**config.mk**
```make
export PLATFORM = asap7
export DESIGN_NAME = hex_scan_arbiter_flat
export DESIGN_NICKNAME = d
export VERILOG_FILES = /design/src/rtl/hex_scan_arbiter_if.sv /design/src/rtl/hex_scan_arbiter.sv /design/src/flat_wrapper.sv
export SDC_FILE = /design/constraint.sdc
export NUM_CORES = 1
export LEC_CHECK = 0
export ABC_AREA = 1
export BUFFER_PORTS_ARGS = -buffer_cell BUFx4_ASAP7_75t_R
export CORE_MARGIN = 1
export CORE_UTILIZATION = 50
export CORNER = TC
export CTS_BUF_LIST = BUFx16f_ASAP7_75t_R
export CTS_CLUSTER_SIZE = 25
export DETAILED_ROUTE_END_ITERATION = 7
export PLACE_DENSITY = 0.84
export SLEW_MARGIN = 10
export SYNTH_ARGS = -nofsm -noshare
export SYNTH_HDL_FRONTEND = slang
export SYNTH_SLANG_ARGS = --single-unit
```
**constraint.sdc**
```tcl
# times in ps, capacitances in fF
create_clock -name CLOCK_50 -period 360 [get_ports CLOCK_50]
set_input_delay 36 -clock CLOCK_50 [delete_from_list [all_inputs] [get_ports CLOCK_50]]
set_output_delay 36 -clock CLOCK_50 [all_outputs]
set_load 2 [all_outputs]
```
**src/rtl/hex_scan_arbiter_if.sv**
```systemverilog
// Request/display bus shared between the requesters and the hex scan arbiter.
interface hex_scan_arbiter_if;
  logic [3:0]  req;
  logic [63:0] data;
  logic [3:0]  grant;
  logic        busy;
  logic [3:0]  nibble;
  logic [3:0]  dig_n;

  modport master (output req, data, input grant, busy, nibble, dig_n);
  modport slave  (input req, data, output grant, busy, nibble, dig_n);
endinterface

```
**src/rtl/hex_scan_arbiter.sv**
```systemverilog
// Round-robin owner of a shared hex decoder and 4-digit common-anode display;
// the owner keeps the display for DWELL cycles while its value is scanned out.
module hex_scan_arbiter #(
  parameter int DWELL    = 50_000_000,
  parameter int SCAN_DIV = 50_000
) (
  input logic               CLOCK_50,
  input logic               KEY0,
  hex_scan_arbiter_if.slave bus
);

  localparam int DW = (DWELL > 1) ? $clog2(DWELL) : 1;
  localparam int SW = (SCAN_DIV > 1) ? $clog2(SCAN_DIV) : 1;
  localparam logic [DW-1:0] DWELL_MAX = DW'(DWELL - 1);
  localparam logic [SW-1:0] SCAN_MAX  = SW'(SCAN_DIV - 1);

  typedef enum logic {IDLE = 1'b0, HOLD = 1'b1} state_t;

  state_t        r_state, w_state_nxt;
  logic [1:0]    r_rr_ptr, w_rr_ptr_nxt;
  logic [DW-1:0] r_dwell_cnt, w_dwell_nxt;
  logic [SW-1:0] r_scan_cnt, w_scan_nxt;
  logic [1:0]    r_idx, w_idx_nxt;
  logic [15:0]   r_shadow, w_shadow_nxt;
  logic [3:0]    r_grant, w_grant_nxt;
  logic          r_busy, w_busy_nxt;
  logic [3:0]    r_nibble, w_nibble_nxt;
  logic [3:0]    r_dig_n, w_dig_n_nxt;
  logic          w_found;
  logic [1:0]    w_winner;

  // Round-robin search starting just after the last owner.
  always_comb begin
    w_found  = 1'b0;
    w_winner = 2'd0;
    for (int k = 1; k <= 4; k++) begin
      if (!w_found && bus.req[r_rr_ptr + 2'(k)]) begin
        w_found  = 1'b1;
        w_winner = r_rr_ptr + 2'(k);
      end else begin
        w_found  = w_found;
      end
    end
  end

  // Next-state logic: arbitration, dwell timing, scanning and display.
  always_comb begin
    w_state_nxt  = r_state;
    w_rr_ptr_nxt = r_rr_ptr;
    w_dwell_nxt  = r_dwell_cnt;
    w_shadow_nxt = r_shadow;
    w_grant_nxt  = r_grant;
    w_busy_nxt   = r_busy;
    w_scan_nxt   = r_scan_cnt + SW'(1);
    w_idx_nxt    = r_idx;
    w_nibble_nxt = 4'h0;
    w_dig_n_nxt  = 4'b1111;

    if (r_scan_cnt == SCAN_MAX) begin
      w_scan_nxt = '0;
      w_idx_nxt  = r_idx + 2'd1;
    end else begin
      w_idx_nxt  = r_idx;
    end

    // Display reads the current shadow, so a new grant appears one edge late.
    if (r_state == HOLD) begin
      w_nibble_nxt = r_shadow[{r_idx, 2'b00} +: 4];
      w_dig_n_nxt  = ~(4'b0001 << r_idx);
    end else begin
      w_nibble_nxt = 4'h0;
      w_dig_n_nxt  = 4'b1111;
    end

    case (r_state)
      IDLE, HOLD: begin
        if (r_state == HOLD && r_dwell_cnt != '0) begin
          w_dwell_nxt = r_dwell_cnt - DW'(1);
        end else if (w_found) begin
          w_state_nxt  = HOLD;
          w_rr_ptr_nxt = w_winner;
          w_dwell_nxt  = DWELL_MAX;
          w_shadow_nxt = bus.data[{w_winner, 4'b0000} +: 16];
          w_grant_nxt  = 4'b0001 << w_winner;
          w_busy_nxt   = 1'b1;
        end else begin
          w_state_nxt  = IDLE;
          w_grant_nxt  = 4'b0000;
          w_busy_nxt   = 1'b0;
        end
      end
      default: begin
        w_state_nxt = IDLE;
        w_grant_nxt = 4'b0000;
        w_busy_nxt  = 1'b0;
      end
    endcase
  end

  // State and output registers.
  always_ff @(posedge CLOCK_50 or negedge KEY0) begin
    if (!KEY0) begin
      r_state     <= IDLE;
      r_rr_ptr    <= 2'd3;
      r_dwell_cnt <= '0;
      r_scan_cnt  <= '0;
      r_idx       <= 2'd0;
      r_shadow    <= 16'h0000;
      r_grant     <= 4'b0000;
      r_busy      <= 1'b0;
      r_nibble    <= 4'h0;
      r_dig_n     <= 4'b1111;
    end else begin
      r_state     <= w_state_nxt;
      r_rr_ptr    <= w_rr_ptr_nxt;
      r_dwell_cnt <= w_dwell_nxt;
      r_scan_cnt  <= w_scan_nxt;
      r_idx       <= w_idx_nxt;
      r_shadow    <= w_shadow_nxt;
      r_grant     <= w_grant_nxt;
      r_busy      <= w_busy_nxt;
      r_nibble    <= w_nibble_nxt;
      r_dig_n     <= w_dig_n_nxt;
    end
  end

  assign bus.grant  = r_grant;
  assign bus.busy   = r_busy;
  assign bus.nibble = r_nibble;
  assign bus.dig_n  = r_dig_n;

endmodule

```
**src/flat_wrapper.sv**
```systemverilog
// flat-port wrapper written by rule: the top's interface ports become plain ports
module hex_scan_arbiter_flat 
#(
  parameter int DWELL    = 50_000_000,
  parameter int SCAN_DIV = 50_000
)
  (CLOCK_50, KEY0, bus_req, bus_data, bus_grant, bus_busy, bus_nibble, bus_dig_n);
  hex_scan_arbiter_if bus_i ();
  input logic CLOCK_50;
  input logic KEY0;
  input wire logic [$bits(bus_i.req)-1:0] bus_req;
  input wire logic [$bits(bus_i.data)-1:0] bus_data;
  output wire logic [$bits(bus_i.grant)-1:0] bus_grant;
  output wire logic [$bits(bus_i.busy)-1:0] bus_busy;
  output wire logic [$bits(bus_i.nibble)-1:0] bus_nibble;
  output wire logic [$bits(bus_i.dig_n)-1:0] bus_dig_n;
  assign bus_i.req = bus_req;
  assign bus_i.data = bus_data;
  assign bus_grant = bus_i.grant;
  assign bus_busy = bus_i.busy;
  assign bus_nibble = bus_i.nibble;
  assign bus_dig_n = bus_i.dig_n;
  hex_scan_arbiter #(.DWELL(DWELL), .SCAN_DIV(SCAN_DIV)) u_core (.CLOCK_50(CLOCK_50), .KEY0(KEY0), .bus(bus_i));
endmodule
```
* Yosys cells after proc, flatten, opt, wreduce, memory -nomap -nowiden
Index checks and enable logic that the tools add are counted.
** Word-level totals
- Register bits after elaboration :: 75
- Input bits :: 70
- Output and inout port bits :: 13
** Cells by class
- Add/subtract/negate cells :: 6
- Order comparisons :: 4
- Equal/unequal tests :: 1
- Shift operators :: 4
- Muxes and demuxes :: 23
- Bitwise gates (word level) :: 2
- Reductions and logical operators :: 10
** Operator list (count)
- 64-bit by 7-bit variable part select with 16-bit output :: 1
- 26-bit 2-to-1 mux :: 2
- 26-bit nonzero test :: 1
- 26-bit by 1-bit subtractor with 26-bit output, second input constant :: 1
- 16-bit by 1-bit adder with 16-bit output, second input constant :: 1
- 16-bit == test, second input constant :: 1
- 16-bit 2-to-1 mux :: 1
- 16-bit by 5-bit variable part select with 4-bit output :: 1
- 2-bit by 3-bit < comparator with 1-bit output, second input constant :: 4
- 4-bit 2-to-1 mux :: 3
- 1-bit 2-to-1 mux :: 9
- 1-bit binary-select mux with 2-bit select :: 4
- 2-bit 2-to-1 mux :: 4
- 1-bit by 2-bit << shifter with 4-bit output, first input constant :: 2
- 2-bit by 1-bit adder with 2-bit output, second input constant :: 2
- 2-bit adder, second input constant :: 2
- 1-bit logical AND :: 4
- 4-bit inverter :: 1
- 1-bit zero test :: 3
- 2-bit AND reduction :: 1
- 2-bit nonzero test :: 1
- 1-bit inverter :: 1

* Depth between registers and ports, before layout
Gate-level depths: netlist (run 1).
- Depth after elaboration :: 15
- Depth in mapped cells :: 14
- Gate-level depth less buffers :: 12

* Worst setup path after synthesis (run 1)
Ideal clock, no wire load.
- Path kind :: flip-flop to flip-flop
- Start :: register u_core.r_rr_ptr[0]
- End :: register u_core.r_shadow[0]
- Setup time :: 25.1 ps
- Data arrival time :: 347.1 ps
- Path slack :: -12.2 ps
- Stages on the path, launching flop included :: 15
- Path buffers :: 3
- Clock period less this slack :: 372.2 ps
- Cell sequence :: DFFASRHQNx1 > BUFx3 > BUFx6f > NAND2x1 > INVx1 > OAI21x1 > NAND2x1 > NOR2x2 > NOR2x2 > OAI21x1 > BUFx4f > NAND2x1 > AOI21x1 > NOR2x1 > AOI21x1
** On the way
- Longest elaborated chain between the ends :: 14
- Elaborated cells between the ends (all ways) :: 27
- Those cells by class :: add/sub: 3; shift: 1; mux: 16; reduce/logical: 7
** RTL lines
- from (decl) :: RTL line hex_scan_arbiter.sv:20 : logic [1:0] r_rr_ptr, w_rr_ptr_nxt;
- from (signal assigned) :: RTL line hex_scan_arbiter.sv:115 : r_rr_ptr <= w_rr_ptr_nxt;
- 2-bit by 1-bit adder with 2-bit output :: RTL line hex_scan_arbiter.sv:37, hex_scan_arbiter.sv:39
- 1-bit binary-select mux with 2-bit select :: RTL line hex_scan_arbiter.sv:37 : if (!w_found && bus.req[r_rr_ptr + 2'(k)]) begin
- 1-bit 2-to-1 mux (implied by the code) :: RTL line hex_scan_arbiter.sv:37
- 1-bit 2-to-1 mux :: RTL line hex_scan_arbiter.sv:37
- 1-bit zero test :: RTL line hex_scan_arbiter.sv:37
- 1-bit logical AND :: RTL line hex_scan_arbiter.sv:37
- 1-bit 2-to-1 mux :: RTL line hex_scan_arbiter.sv:37
- 1-bit zero test :: RTL line hex_scan_arbiter.sv:37
- 1-bit logical AND :: RTL line hex_scan_arbiter.sv:37
- 1-bit 2-to-1 mux :: RTL line hex_scan_arbiter.sv:37
- 1-bit zero test :: RTL line hex_scan_arbiter.sv:37
- 1-bit logical AND :: RTL line hex_scan_arbiter.sv:37
- 2-bit 2-to-1 mux or 1-bit 2-to-1 mux (tied branches) :: RTL line hex_scan_arbiter.sv:37
- 64-bit by 7-bit variable part select with 16-bit output or 2-bit AND reduction (tied branches)
- to (signal assigned) :: RTL line hex_scan_arbiter.sv:119 : r_shadow <= w_shadow_nxt;
- to (decl) :: RTL line hex_scan_arbiter.sv:24 : logic [15:0] r_shadow, w_shadow_nxt;
Parallel ways exist; a longest one is shown, timed or not. The select of a mux whose other input is x is not followed.
A chain may end at the register's enable or synchronous reset.

* Worst setup path after layout (run 1)
- Start :: register u_core.r_rr_ptr[0]
- End :: register u_core.r_shadow[1]
The elaborated chain is that of the path after synthesis.

==> metrics.csv, run 1 <==
metric;value;unit
run status;complete, no violations;
# setup viols final;0;
fin area;94.7;um^2
Skew-Pair Late Insertion Delay;47;ps
critical path fanouts, max;15;
P_sw;155;uW
Seq pwr share;33.0;%
internal power;394;uW
Final period util;97.1;%
Routed WL per cell;1.75;um
Initial DRT Pass Iterations;4;
register area share after synthesis;38.1;%
synthesized area;74.6;um^2
max_cap viols;0;
Non-Filler Instances;828;
switching share of power;28.2;%
drt via density;6.50;
P_leak;0.0846;uW
Clock Pin Slew Worst Setup and Hold Paths;10;ps
crit path time final;349;ps
die height;14.2;um
Worst path top cell family by delay;simple AND/OR/NAND/NOR gates;
synth top area cells;DFFASRHQNx1 38%, AOI21x1 9.4%, NAND2x1 8.7%;
initial DRC count;101;
Slew HR;59.4;%
TritonCTS clock tree;done;
clock skew;3.75;ps
Yosys top cell area share;38.1;%
CP bufs+invs;3;
Setup TNS;0;ps
top cell type by total area after synthesis;DFFASRHQNx1;
Peak VDD IR;2.42;mV
gpl congestion;0.547;
FFs w/ async S/R, synth;100;%
Yosys reg bits;75;
die area;202;um^2
dpl hpwl;1.13;mm
worst-margin pin slew;130;ps
clk buf depth;2;
HP Class;primary input to asynchronous set/reset pin;
maximum clock frequency;2860;MHz
fin util;65.6;%
drt total wl;1.45;mm
Root Driver;BUFx16f;
layout cell share with drive strength beyond 1;28.5;%
ANT nets after route;0;
WP data required;386;ps
Cells after Synth;555;
Ys Warns;1;
minimum hold slack;9.72;ps
Buffers on Ports;82;
placed cell areas;90.2;um^2
clk sink count;75;
arrival time worst endpoint;376;ps
nets@finish;805;
largest net degree at the start of global routing;49;
row count;44;
Initial Utilization;51.7;%
Slew Limit Fails;0;
Clock power frac;51.7;%
syn_area_per_cell;0.134;um^2
Area Overhead vs Synth;27.0;%
CP Capture Type;flop;
cell breakdown of the critical path;BUFx6f, XOR2x2, INVx2, NAND2x1, NAND3x1, NOR2x2, OAI21x1, BUFx10, NAND2x1, AOI21x1, NOR2x1, AOI21x1;
All-Layer GR Usage;9.39;%
# fillers;665;
GRT overflow;0;
first-pass GRT wire length;2.46;mm
Logic pwr share;15.2;%
DRC viols;0;
vias in the first global route;5210;
Placed Instances;804;
Critical Path Max Stage Delay;64;ps
vias post-DR;5386;
P per Cell Area;5800;nW/um^2
top post-synthesis cells by count;75 x DFFASRHQNx1, 74 x NAND2x1, 60 x AOI21x1;
number of library cell types mapped by synthesis;29;
Fin. Hold Viols;0;
dominant synthesized flop cell;DFFASRHQNx1;
critical path type;flop to flop;
# H-tree levels;3;
num ports;83;
most frequent cell after synthesis;DFFASRHQNx1;
CP max stage cell;DFFASRHQNx1;
Die Wd;14.2;um
total CTS buffers;9;
Worst Setup Start Kind;flop;
ANT cells;0;
CORE AREA;144;um^2
repair_timing:
item,CTS,global route
setup endpoints to repair,14,21
resized for setup,3,11
hold buffers,0,0
hold endpoints to repair,0,0
pin swaps,0,3
gates cloned,0,2
setup buffers,0,6
worst reg2reg max path, stage delays in order, from the launching register on:
cell and delay [ps]:
DFFASRHQNx1 64, BUFx6f 28, XOR2x2 36, INVx2 16, NAND2x1 19, NAND3x1 24, NOR2x2 17, OAI21x1 26
BUFx10 39, NAND2x1 18, AOI21x1 15, NOR2x1 15, AOI21x1 14
flip-flops by register name, indices dropped and copies added, names as in the netlist:
| register | cells |
|---|---|
| u_core.r_dwell_cnt | 26 |
| u_core.r_scan_cnt | 16 |
| u_core.r_shadow | 16 |
| u_core.bus.dig_n | 4 |
| u_core.bus.grant | 4 |
| u_core.bus.nibble | 4 |
| u_core.r_idx | 2 |
| u_core.r_rr_ptr | 2 |
| u_core.bus.busy | 1 |
path summary, 6_finish.rpt:
kind	startpoint	to	slack (ps)	cells past startpoint
worst max-delay path	u_core.r_rr_ptr[0]	u_core.r_shadow[1]	11	12
worst min-delay path	KEY0	u_core.r_dwell_cnt[14]	10	1
worst max register to register	u_core.r_rr_ptr[0]	u_core.r_shadow[1]	11	12
worst min register to register	u_core.r_scan_cnt[0]	u_core.r_scan_cnt[0]	57	0
max in group asynchronous	KEY0	u_core.r_dwell_cnt[8]	235	2
min in group CLOCK_50	bus_data[45]	u_core.r_shadow[13]	20	3
layer usage:
metal | GRT usage [%] | vias up | share of wire (%) | wire (um)
M7 | 0 | - | 0 | 0
M6 | 0 | 0 | 0 | 0
M5 | 2.61 | 0 | 2.1 | 30
M4 | 3.37 | 29 | 12 | 167
M3 | 18.3 | 318 | 50 | 723
M2 | 21.8 | 2941 | 36 | 526
M1 | - | 2098 | - | -
stage by stage:
| step | setup slack [ps] | total power [uW] |
|---|---|---|
| floorplan | -2.57 | 234 |
| CTS | 1.32 | 549 |
| finish | 10.6 | 549 |
| global placement | 4.86 | 265 |
| detailed placement | -8.07 | 266 |
| global route | -0.0845 | 564 |
layout make-up:
cell class                      instances  area, um^2  share of cell area [%]
Inverter                               59        2.67                    2.82
Tie cell                               75        3.28                    3.47
Clock inverter                          7       0.452                   0.477
Clock buffer                            9        2.89                    3.05
Multi-Input combinational cell        397        42.2                    44.5
Tap cell                               88        2.57                    2.71
Timing Repair Buffer                  118        12.2                    12.9
Sequential cell                        75        28.4                    30.0
logic make-up (layout without fill, tap and decap cells):
logic type,count (synthesis),after routing,share of synthesized area [%]
flip-flops,75,75,38.1
XOR/XNOR,23,23,4.95
buffers and inverters,82,193,6.12
AND/OR/NAND/NOR,224,224,28.0
other,1,75,0.0587
AO/OA/AOI/OAI,150,150,22.7
placed cells by master (no fill, tap or decap), drive strengths merged:
cell,Yosys,final
AO21,23,23
AND2,31,31
OAI21,53,53
OAI22,4,4
NAND3,4,4
XNOR2,4,4
AO22,2,2
AOI22,2,2
NOR2,60,60
OR4,2,2
AND3,18,18
AOI21,60,60
DFFASRHQN,75,75
AND4,7,7
OR3,16,16
OA21,6,6
XOR2,19,19
NOR3,8,8
NAND2,76,76
TIEHI,1,75
OR5,2,2
BUF,23,127
INV,59,66
power groups by stage:
stage               sequential (uW)  clock [uW]  combinational, uW
global route                    181         295               88.0
global placement                185           0               80.2
floorplan                       185           0               49.0
finish                          181         284               83.6
detailed placement              185           0               81.2
CTS                             181         286               81.5
No activity file was read; power rests on OpenSTA's default activity.
==> run 2: changes to the inputs <==
- CORE_UTILIZATION: 50 -> 39
- PLACE_DENSITY: 0.84 -> 0.71
==> metrics.csv, run 2 (synthesis gave the netlist of run 1 again) <==
metric;value;unit;change
Logic pwr share;14.8;%;was 15.2%
dpl hpwl;1.16;mm;was 1.13 mm
run status;complete, no violations;;unchanged
vias post-DR;5254;;was 5386
drt total wl;1.44;mm;was 1.45 mm
Peak VDD IR;2.53;mV;was 2.42 mV
first-pass GRT wire length;2.41;mm;was 2.46 mm
DRC viols;0;;unchanged
Slew HR;51.9;%;was 59.4%
Biggest register;u_core.r_dwell_cnt;;unchanged
arrival time worst endpoint;377;ps;was 376 ps
Clock Pin Slew Worst Setup and Hold Paths;12;ps;was 10 ps
clock skew;4.42;ps;was 3.75 ps
clk sink count;75;;unchanged
ANT cells;0;;unchanged
Slew Limit Fails;0;;unchanged
Root Driver;BUFx16f;;unchanged
drt via density;6.25;;was 6.50
Setup TNS;0;ps;unchanged
Fin. Hold Viols;0;;unchanged
vias in the first global route;5086;;was 5210
gpl congestion;0.527;;was 0.547
WP data required;387;ps;was 386 ps
M2 global-route usage;17.1;%;was 21.8%
RSZ-0062 raised after global routing;yes;;
P per Cell Area;5900;nW/um^2;was 5800 nW/um^2
layout cell share with drive strength beyond 1;28.6;%;was 28.5%
Area Overhead vs Synth;27.6;%;was 27.0%
Worst Setup Start Kind;flop;;unchanged
minimum hold slack;5.48;ps;was 9.72 ps
GRT M3 Usage;14.3;%;was 18.3%
P_leak;0.0848;uW;was 0.0846 uW
# setup viols final;0;;unchanged
busiest layer in global routing;M2;;unchanged
maximum clock frequency;2860;MHz;about the same
M3 WL;703;um;was 723 um
clk buf depth;2;;unchanged
critical path fanouts, max;30;;was 15
row count;50;;was 44
die height;15.8;um;was 14.2 um
worst-margin pin slew;154;ps;was 130 ps
biggest regs;u_core.r_dwell_cnt: 26 flops, u_core.r_scan_cnt: 16 flops, u_core.r_shadow: 16 flops;;unchanged
TritonCTS clock tree;done;;unchanged
num ports;83;;unchanged
ANT nets after route;0;;unchanged
nets@finish;806;;was 805
Skew-Pair Late Insertion Delay;48;ps;was 47 ps
Routed WL per cell;1.71;um;was 1.75 um
M4 global-route usage;2.78;%;was 3.37%
Die Wd;15.8;um;was 14.2 um
CP Capture Type;flop;;unchanged
M2 WL;572;um;was 526 um
largest net degree at the start of global routing;57;;was 49
max_cap viols;0;;unchanged
All-Layer GR Usage;7.35;%;was 9.39%
total CTS buffers;9;;unchanged
# H-tree levels;3;;unchanged
switching share of power;29.2;%;was 28.2%
HP Class;primary input to asynchronous set/reset pin;;unchanged
die area;250;um^2;was 202 um^2
initial DRC count;92;;was 101
crit path time final;350;ps;was 349 ps
Clock power frac;53.0;%;was 51.7%
Buffers on Ports;82;;unchanged
Initial DRT Pass Iterations;4;;unchanged
M4 Wirelength;125;um;was 167 um
P_sw;164;uW;was 155 uW
GRT overflow;0;;unchanged
Final period util;97.2;%;was 97.1%
commonest non-fill, non-tap cell in the layout;BUFx4;;unchanged
CORE AREA;186;um^2;was 144 um^2
max FFs per register;26;;unchanged
commonest non-fill, non-tap cells in the layout;82 x BUFx4, 75 x DFFASRHQNx1, 75 x TIEHIx1, 67 x NAND2x1, 60 x AOI21x1;;unchanged
critical path type;flop to flop;;unchanged
internal power;398;uW;was 394 uW
hold_buf cts;0;;unchanged
Seq pwr share;32.3;%;was 33.0%
Initial Utilization;40.1;%;was 51.7%
-- run 2: area by class of cell --
class | count | area [um^2]
repair buffers | 119 | 12.2
tie cells | 75 | 3.28
flip-flops and latches | 75 | 28.4
fillers | 930 | 90.8
well taps | 100 | 2.92
inverters | 59 | 2.64
clock inverters | 7 | 0.642
clock buffers | 9 | 2.89
multi-input cells | 397 | 42.1
-- run 2: per-layer routing --
layer,share of wire (%),vias up
M6,0,0
M7,0,-
M2,40,2892
M3,49,233
M5,2.3,0
M4,8.7,29
M1,-,2100
-- run 2: worst max-delay path: stages, from the launching register on --
cell	delay (ps)
DFFASRHQNx1	59
BUFx6f	26
BUFx3	22
NAND2x2	12
NAND2x1	17
NAND2x2	20
INVx2	14
NOR2x2	14
NOR2x2	15
OAI21x1	19
BUFx10	36
NAND2x1	17
AOI21x1	16
NOR2x1	15
AOI21x1	13
-- run 2: path summary, 6_finish.rpt --
kind	to	cells past startpoint	start	slack, ps
min in group CLOCK_50	u_core.r_shadow[14]	3	bus_data[30]	20
max reg2reg	u_core.r_shadow[15]	14	u_core.r_rr_ptr[0]	10
max in group asynchronous	u_core.r_dwell_cnt[11]	2	KEY0	258
min	u_core.bus.grant[1]	1	KEY0	5
min reg2reg	u_core.r_scan_cnt[0]	0	u_core.r_scan_cnt[0]	55
max	u_core.r_shadow[15]	14	u_core.r_rr_ptr[0]	10
-- run 2: what timing repair did --
action / in CTS / in global routing
setup buffers: 1 / 1
resized for setup: 0 / 4
endpoints found under the setup margin: 16 / 16
pin swaps: 0 / 1
-- run 2: per-stage QoR --
step	std cells	total power [uW]	utilization [%]	area (um^2)	setup slack (ps)
after floorplan	629	234	-	78.6	-2.57
after global placement	823	267	49.1	91.3	-6.57
after detailed placement	823	267	49.1	91.3	-19.4
after CTS	840	565	51.1	94.9	5.44
after global routing	841	579	51.2	95.1	-1.32
final	841	561	51.2	95.1	9.98
-- run 2: power by group through the flow --
stage | logic [uW] | clock network [uW] | registers, uW
after floorplan | 49.0 | 0 | 185
after global placement | 82.2 | 0 | 185
after detailed placement | 82.9 | 0 | 185
after CTS | 82.9 | 301 | 181
after global routing | 87.4 | 311 | 181
final | 83.1 | 297 | 181
==> run 3: changes to the inputs <==
- CORE_ASPECT_RATIO: unset -> 0.8
- PLACE_DENSITY: 0.71 -> 0.69
- clock period: 360 -> 430 ps (I/O delays scaled with it)
==> metrics.csv, run 3 (synthesis gave the netlist of run 1 again) <==
metric;value;unit;change
run status;complete, no violations;;unchanged
Initial DRT Pass Iterations;3;;was 4
Top cell by count, worst path;NAND2x1;;
Final period util;91.6;%;was 97.2%
num ports;83;;unchanged
PnR worst setup slack;36.1;ps;was 9.98 ps
die area;251;um^2;was 250 um^2
P per Cell Area;5000;nW/um^2;was 5900 nW/um^2
WP data required;456;ps;was 387 ps
initial DRC count;79;;was 92
drt via density;6.29;;was 6.25
# H-tree levels;3;;unchanged
Seq. cell area;28.4;um^2;unchanged
Worst Hold End;u_core.r_shadow[5];;
critical path fanouts, max;32;;was 30
HP Class;primary input to flop;;was primary input to asynchronous set/reset pin
ANT nets after route;0;;unchanged
Slew HR;39.1;%;was 51.9%
vias in the first global route;4934;;was 5086
layout cell share with drive strength beyond 1;24.5;%;was 28.6%
commonest non-fill, non-tap cell in the layout;BUFx4;;unchanged
Root Driver;BUFx16f;;unchanged
Hold Path Origin;bus_data[37];;
Initial Utilization;39.9;%;was 40.1%
clk sink count;75;;unchanged
Buffers on Ports;82;;unchanged
CP max stage cell;DFFASRHQNx1;;unchanged
DRC viols;0;;unchanged
CORE AREA;187;um^2;was 186 um^2
arrival time worst endpoint;420;ps;was 377 ps
max_cap viols;0;;unchanged
clk buf depth;2;;unchanged
register-to-register setup slack;36;ps;was 10 ps
critical path type;flop to flop;;unchanged
Worst Setup Start Kind;flop;;unchanged
Critical Path Max Stage Delay;54;ps;was 59 ps
CP Capture Type;flop;;unchanged
biggest regs;u_core.r_dwell_cnt: 26 flops, u_core.r_scan_cnt: 16 flops, u_core.r_shadow: 16 flops;;unchanged
largest net degree at the start of global routing;76;;was 57
first-pass GRT wire length;2.42;mm;was 2.41 mm
All-Layer GR Usage;7.31;%;was 7.35%
Setup TNS;0;ps;unchanged
row count;45;;was 50
P_leak;0.0776;uW;was 0.0848 uW
drt total wl;1.42;mm;was 1.44 mm
Slew Limit Fails;0;;unchanged
clock skew;4.84;ps;was 4.42 ps
Clock Pin Slew Worst Setup and Hold Paths;13;ps;was 12 ps
area of the multi-input gates;41.5;um^2;was 42.1 um^2
worst hold path cell count;3;;
CP bufs+invs;5;;was 4
Worst path top cell family by delay;buffers and inverters;;was simple AND/OR/NAND/NOR gates
commonest non-fill, non-tap cells in the layout;82 x BUFx4, 75 x DFFASRHQNx1, 75 x TIEHIx1, 74 x NAND2x1, 60 x AOI21x1;;was 82 x BUFx4, 75 x DFFASRHQNx1, 75 x TIEHIx1, 67 x NAND2x1, 60 x AOI21x1
Die Wd;17.5;um;was 15.8 um
hold_buf cts;0;;unchanged
max FFs per register;26;;unchanged
Peak VDD IR;2.18;mV;was 2.53 mV
r2r worst-path depth;12;;was 14
Fin. Hold Viols;0;;unchanged
worst-margin pin slew;195;ps;was 154 ps
reg-to-reg startpoint;u_core.r_rr_ptr[0];;unchanged
RSZ-0062 raised after global routing;no;;was yes
TritonCTS clock tree;done;;unchanged
vias post-DR;5066;;was 5254
die height;14.4;um;was 15.8 um
minimum hold slack;25.8;ps;was 5.48 ps
dpl hpwl;1.12;mm;was 1.16 mm
cell breakdown of the critical path;BUFx3, INVx2, NAND2x1, NAND2x1, NAND2x2, INVx1, AND2x2, INVx1, NAND2x1, BUFx3, AND2x2, AOI21x1;;was BUFx6f, BUFx3, NAND2x2, NAND2x1, NAND2x2, INVx2, NOR2x2, NOR2x2, OAI21x1, BUFx10, NAND2x1, AOI21x1, NOR2x1, AOI21x1
# fillers;895;;was 930
Biggest register;u_core.r_dwell_cnt;;unchanged
# setup viols final;0;;unchanged
Reg2Reg Capture Point;u_core.r_shadow[6];;was u_core.r_shadow[15]
Final Power;456;uW;was 561 uW
maximum clock frequency;2540;MHz;was 2860 MHz
Post-CTS Setup Bufs;0;;was 1
gpl congestion;0.548;;was 0.527
Routed WL per cell;1.77;um;was 1.71 um
crit path time final;394;ps;was 350 ps
GRT overflow;0;;unchanged
Skew-Pair Late Insertion Delay;48;ps;about the same
total CTS buffers;9;;unchanged
Area Overhead vs Synth;22.3;%;was 27.6%
ANT cells;0;;unchanged
nets@finish;780;;was 806
pre-CTS setup slack;43.8;ps;was -19.4 ps
Post-CTS Resized;0;;unchanged
[run 3: changes by cell type in the layout (fill, tap and decap cells not counted), moves of 2 or more]
cell / change
NOR2x1: +2
INVx5: -2
BUFx6f: -7
BUFx3: -17
NAND2x1: +7
INVx6: -2
NOR2x2: -2
NAND2x2: -7
INVx1: +2
[run 3: worst reg2reg max path, stage delays in order (launching register included)]
cell and delay, ps:
DFFASRHQNx1 54, BUFx3 37, INVx2 30, NAND2x1 19
NAND2x1 18, NAND2x2 21, INVx1 19, AND2x2 29
INVx1 16, NAND2x1 13, BUFx3 48, AND2x2 55
AOI21x1 12
[run 3: power breakdown]
group / internal [uW] / switching [uW] / total [uW]
Sequential: 152 / 0 / 152
Clock: 148 / 90.1 / 238
Combinational: 26.6 / 39.0 / 65.6
[run 3: layer usage]
metal,track usage [%],share of wire [%],vias up,routed length [um]
M4,3.14,9.8,26,140
M3,13.2,46,239,658
M5,1.61,1.9,0,27
M1,-,-,2048,-
M7,0,0,-,0
M6,0,0,0,0
M2,18.0,42,2753,598
[run 3: how the worst max path moves through the flow]
stage / from / endpoint / cells after the start
2_1_floorplan: u_core.r_rr_ptr[0] / u_core.r_shadow[0] / 14
3_3_place_gp: u_core.r_rr_ptr[0] / u_core.r_shadow[12] / 14
3_5_place_dp: u_core.r_rr_ptr[0] / u_core.r_shadow[3] / 14
4_1_cts: u_core.r_rr_ptr[0] / u_core.r_shadow[3] / 14
5_1_grt: u_core.r_rr_ptr[0] / u_core.r_shadow[15] / 14
6_report: u_core.r_rr_ptr[0] / u_core.r_shadow[6] / 12
[run 3: area by class of cell]
class / count / area share, %
clock inverter: 7 / 0.512
inverter: 59 / 2.86
tap: 90 / 2.88
timing repair buffer: 93 / 10.3
sequential: 75 / 31.2
multi-input combinational: 397 / 45.5
tie: 75 / 3.60
clock buffer: 9 / 3.16
[run 3: metrics by stage]
stage | instance area, um^2 | cells | util, %
finish | 91.2 | 805 | 48.8
global route | 91.2 | 805 | 48.8
CTS | 91.2 | 805 | 48.8
detailed placement | 87.9 | 789 | 47.0
global placement | 87.9 | 789 | 47.0
floorplan | 77.8 | 629 | -
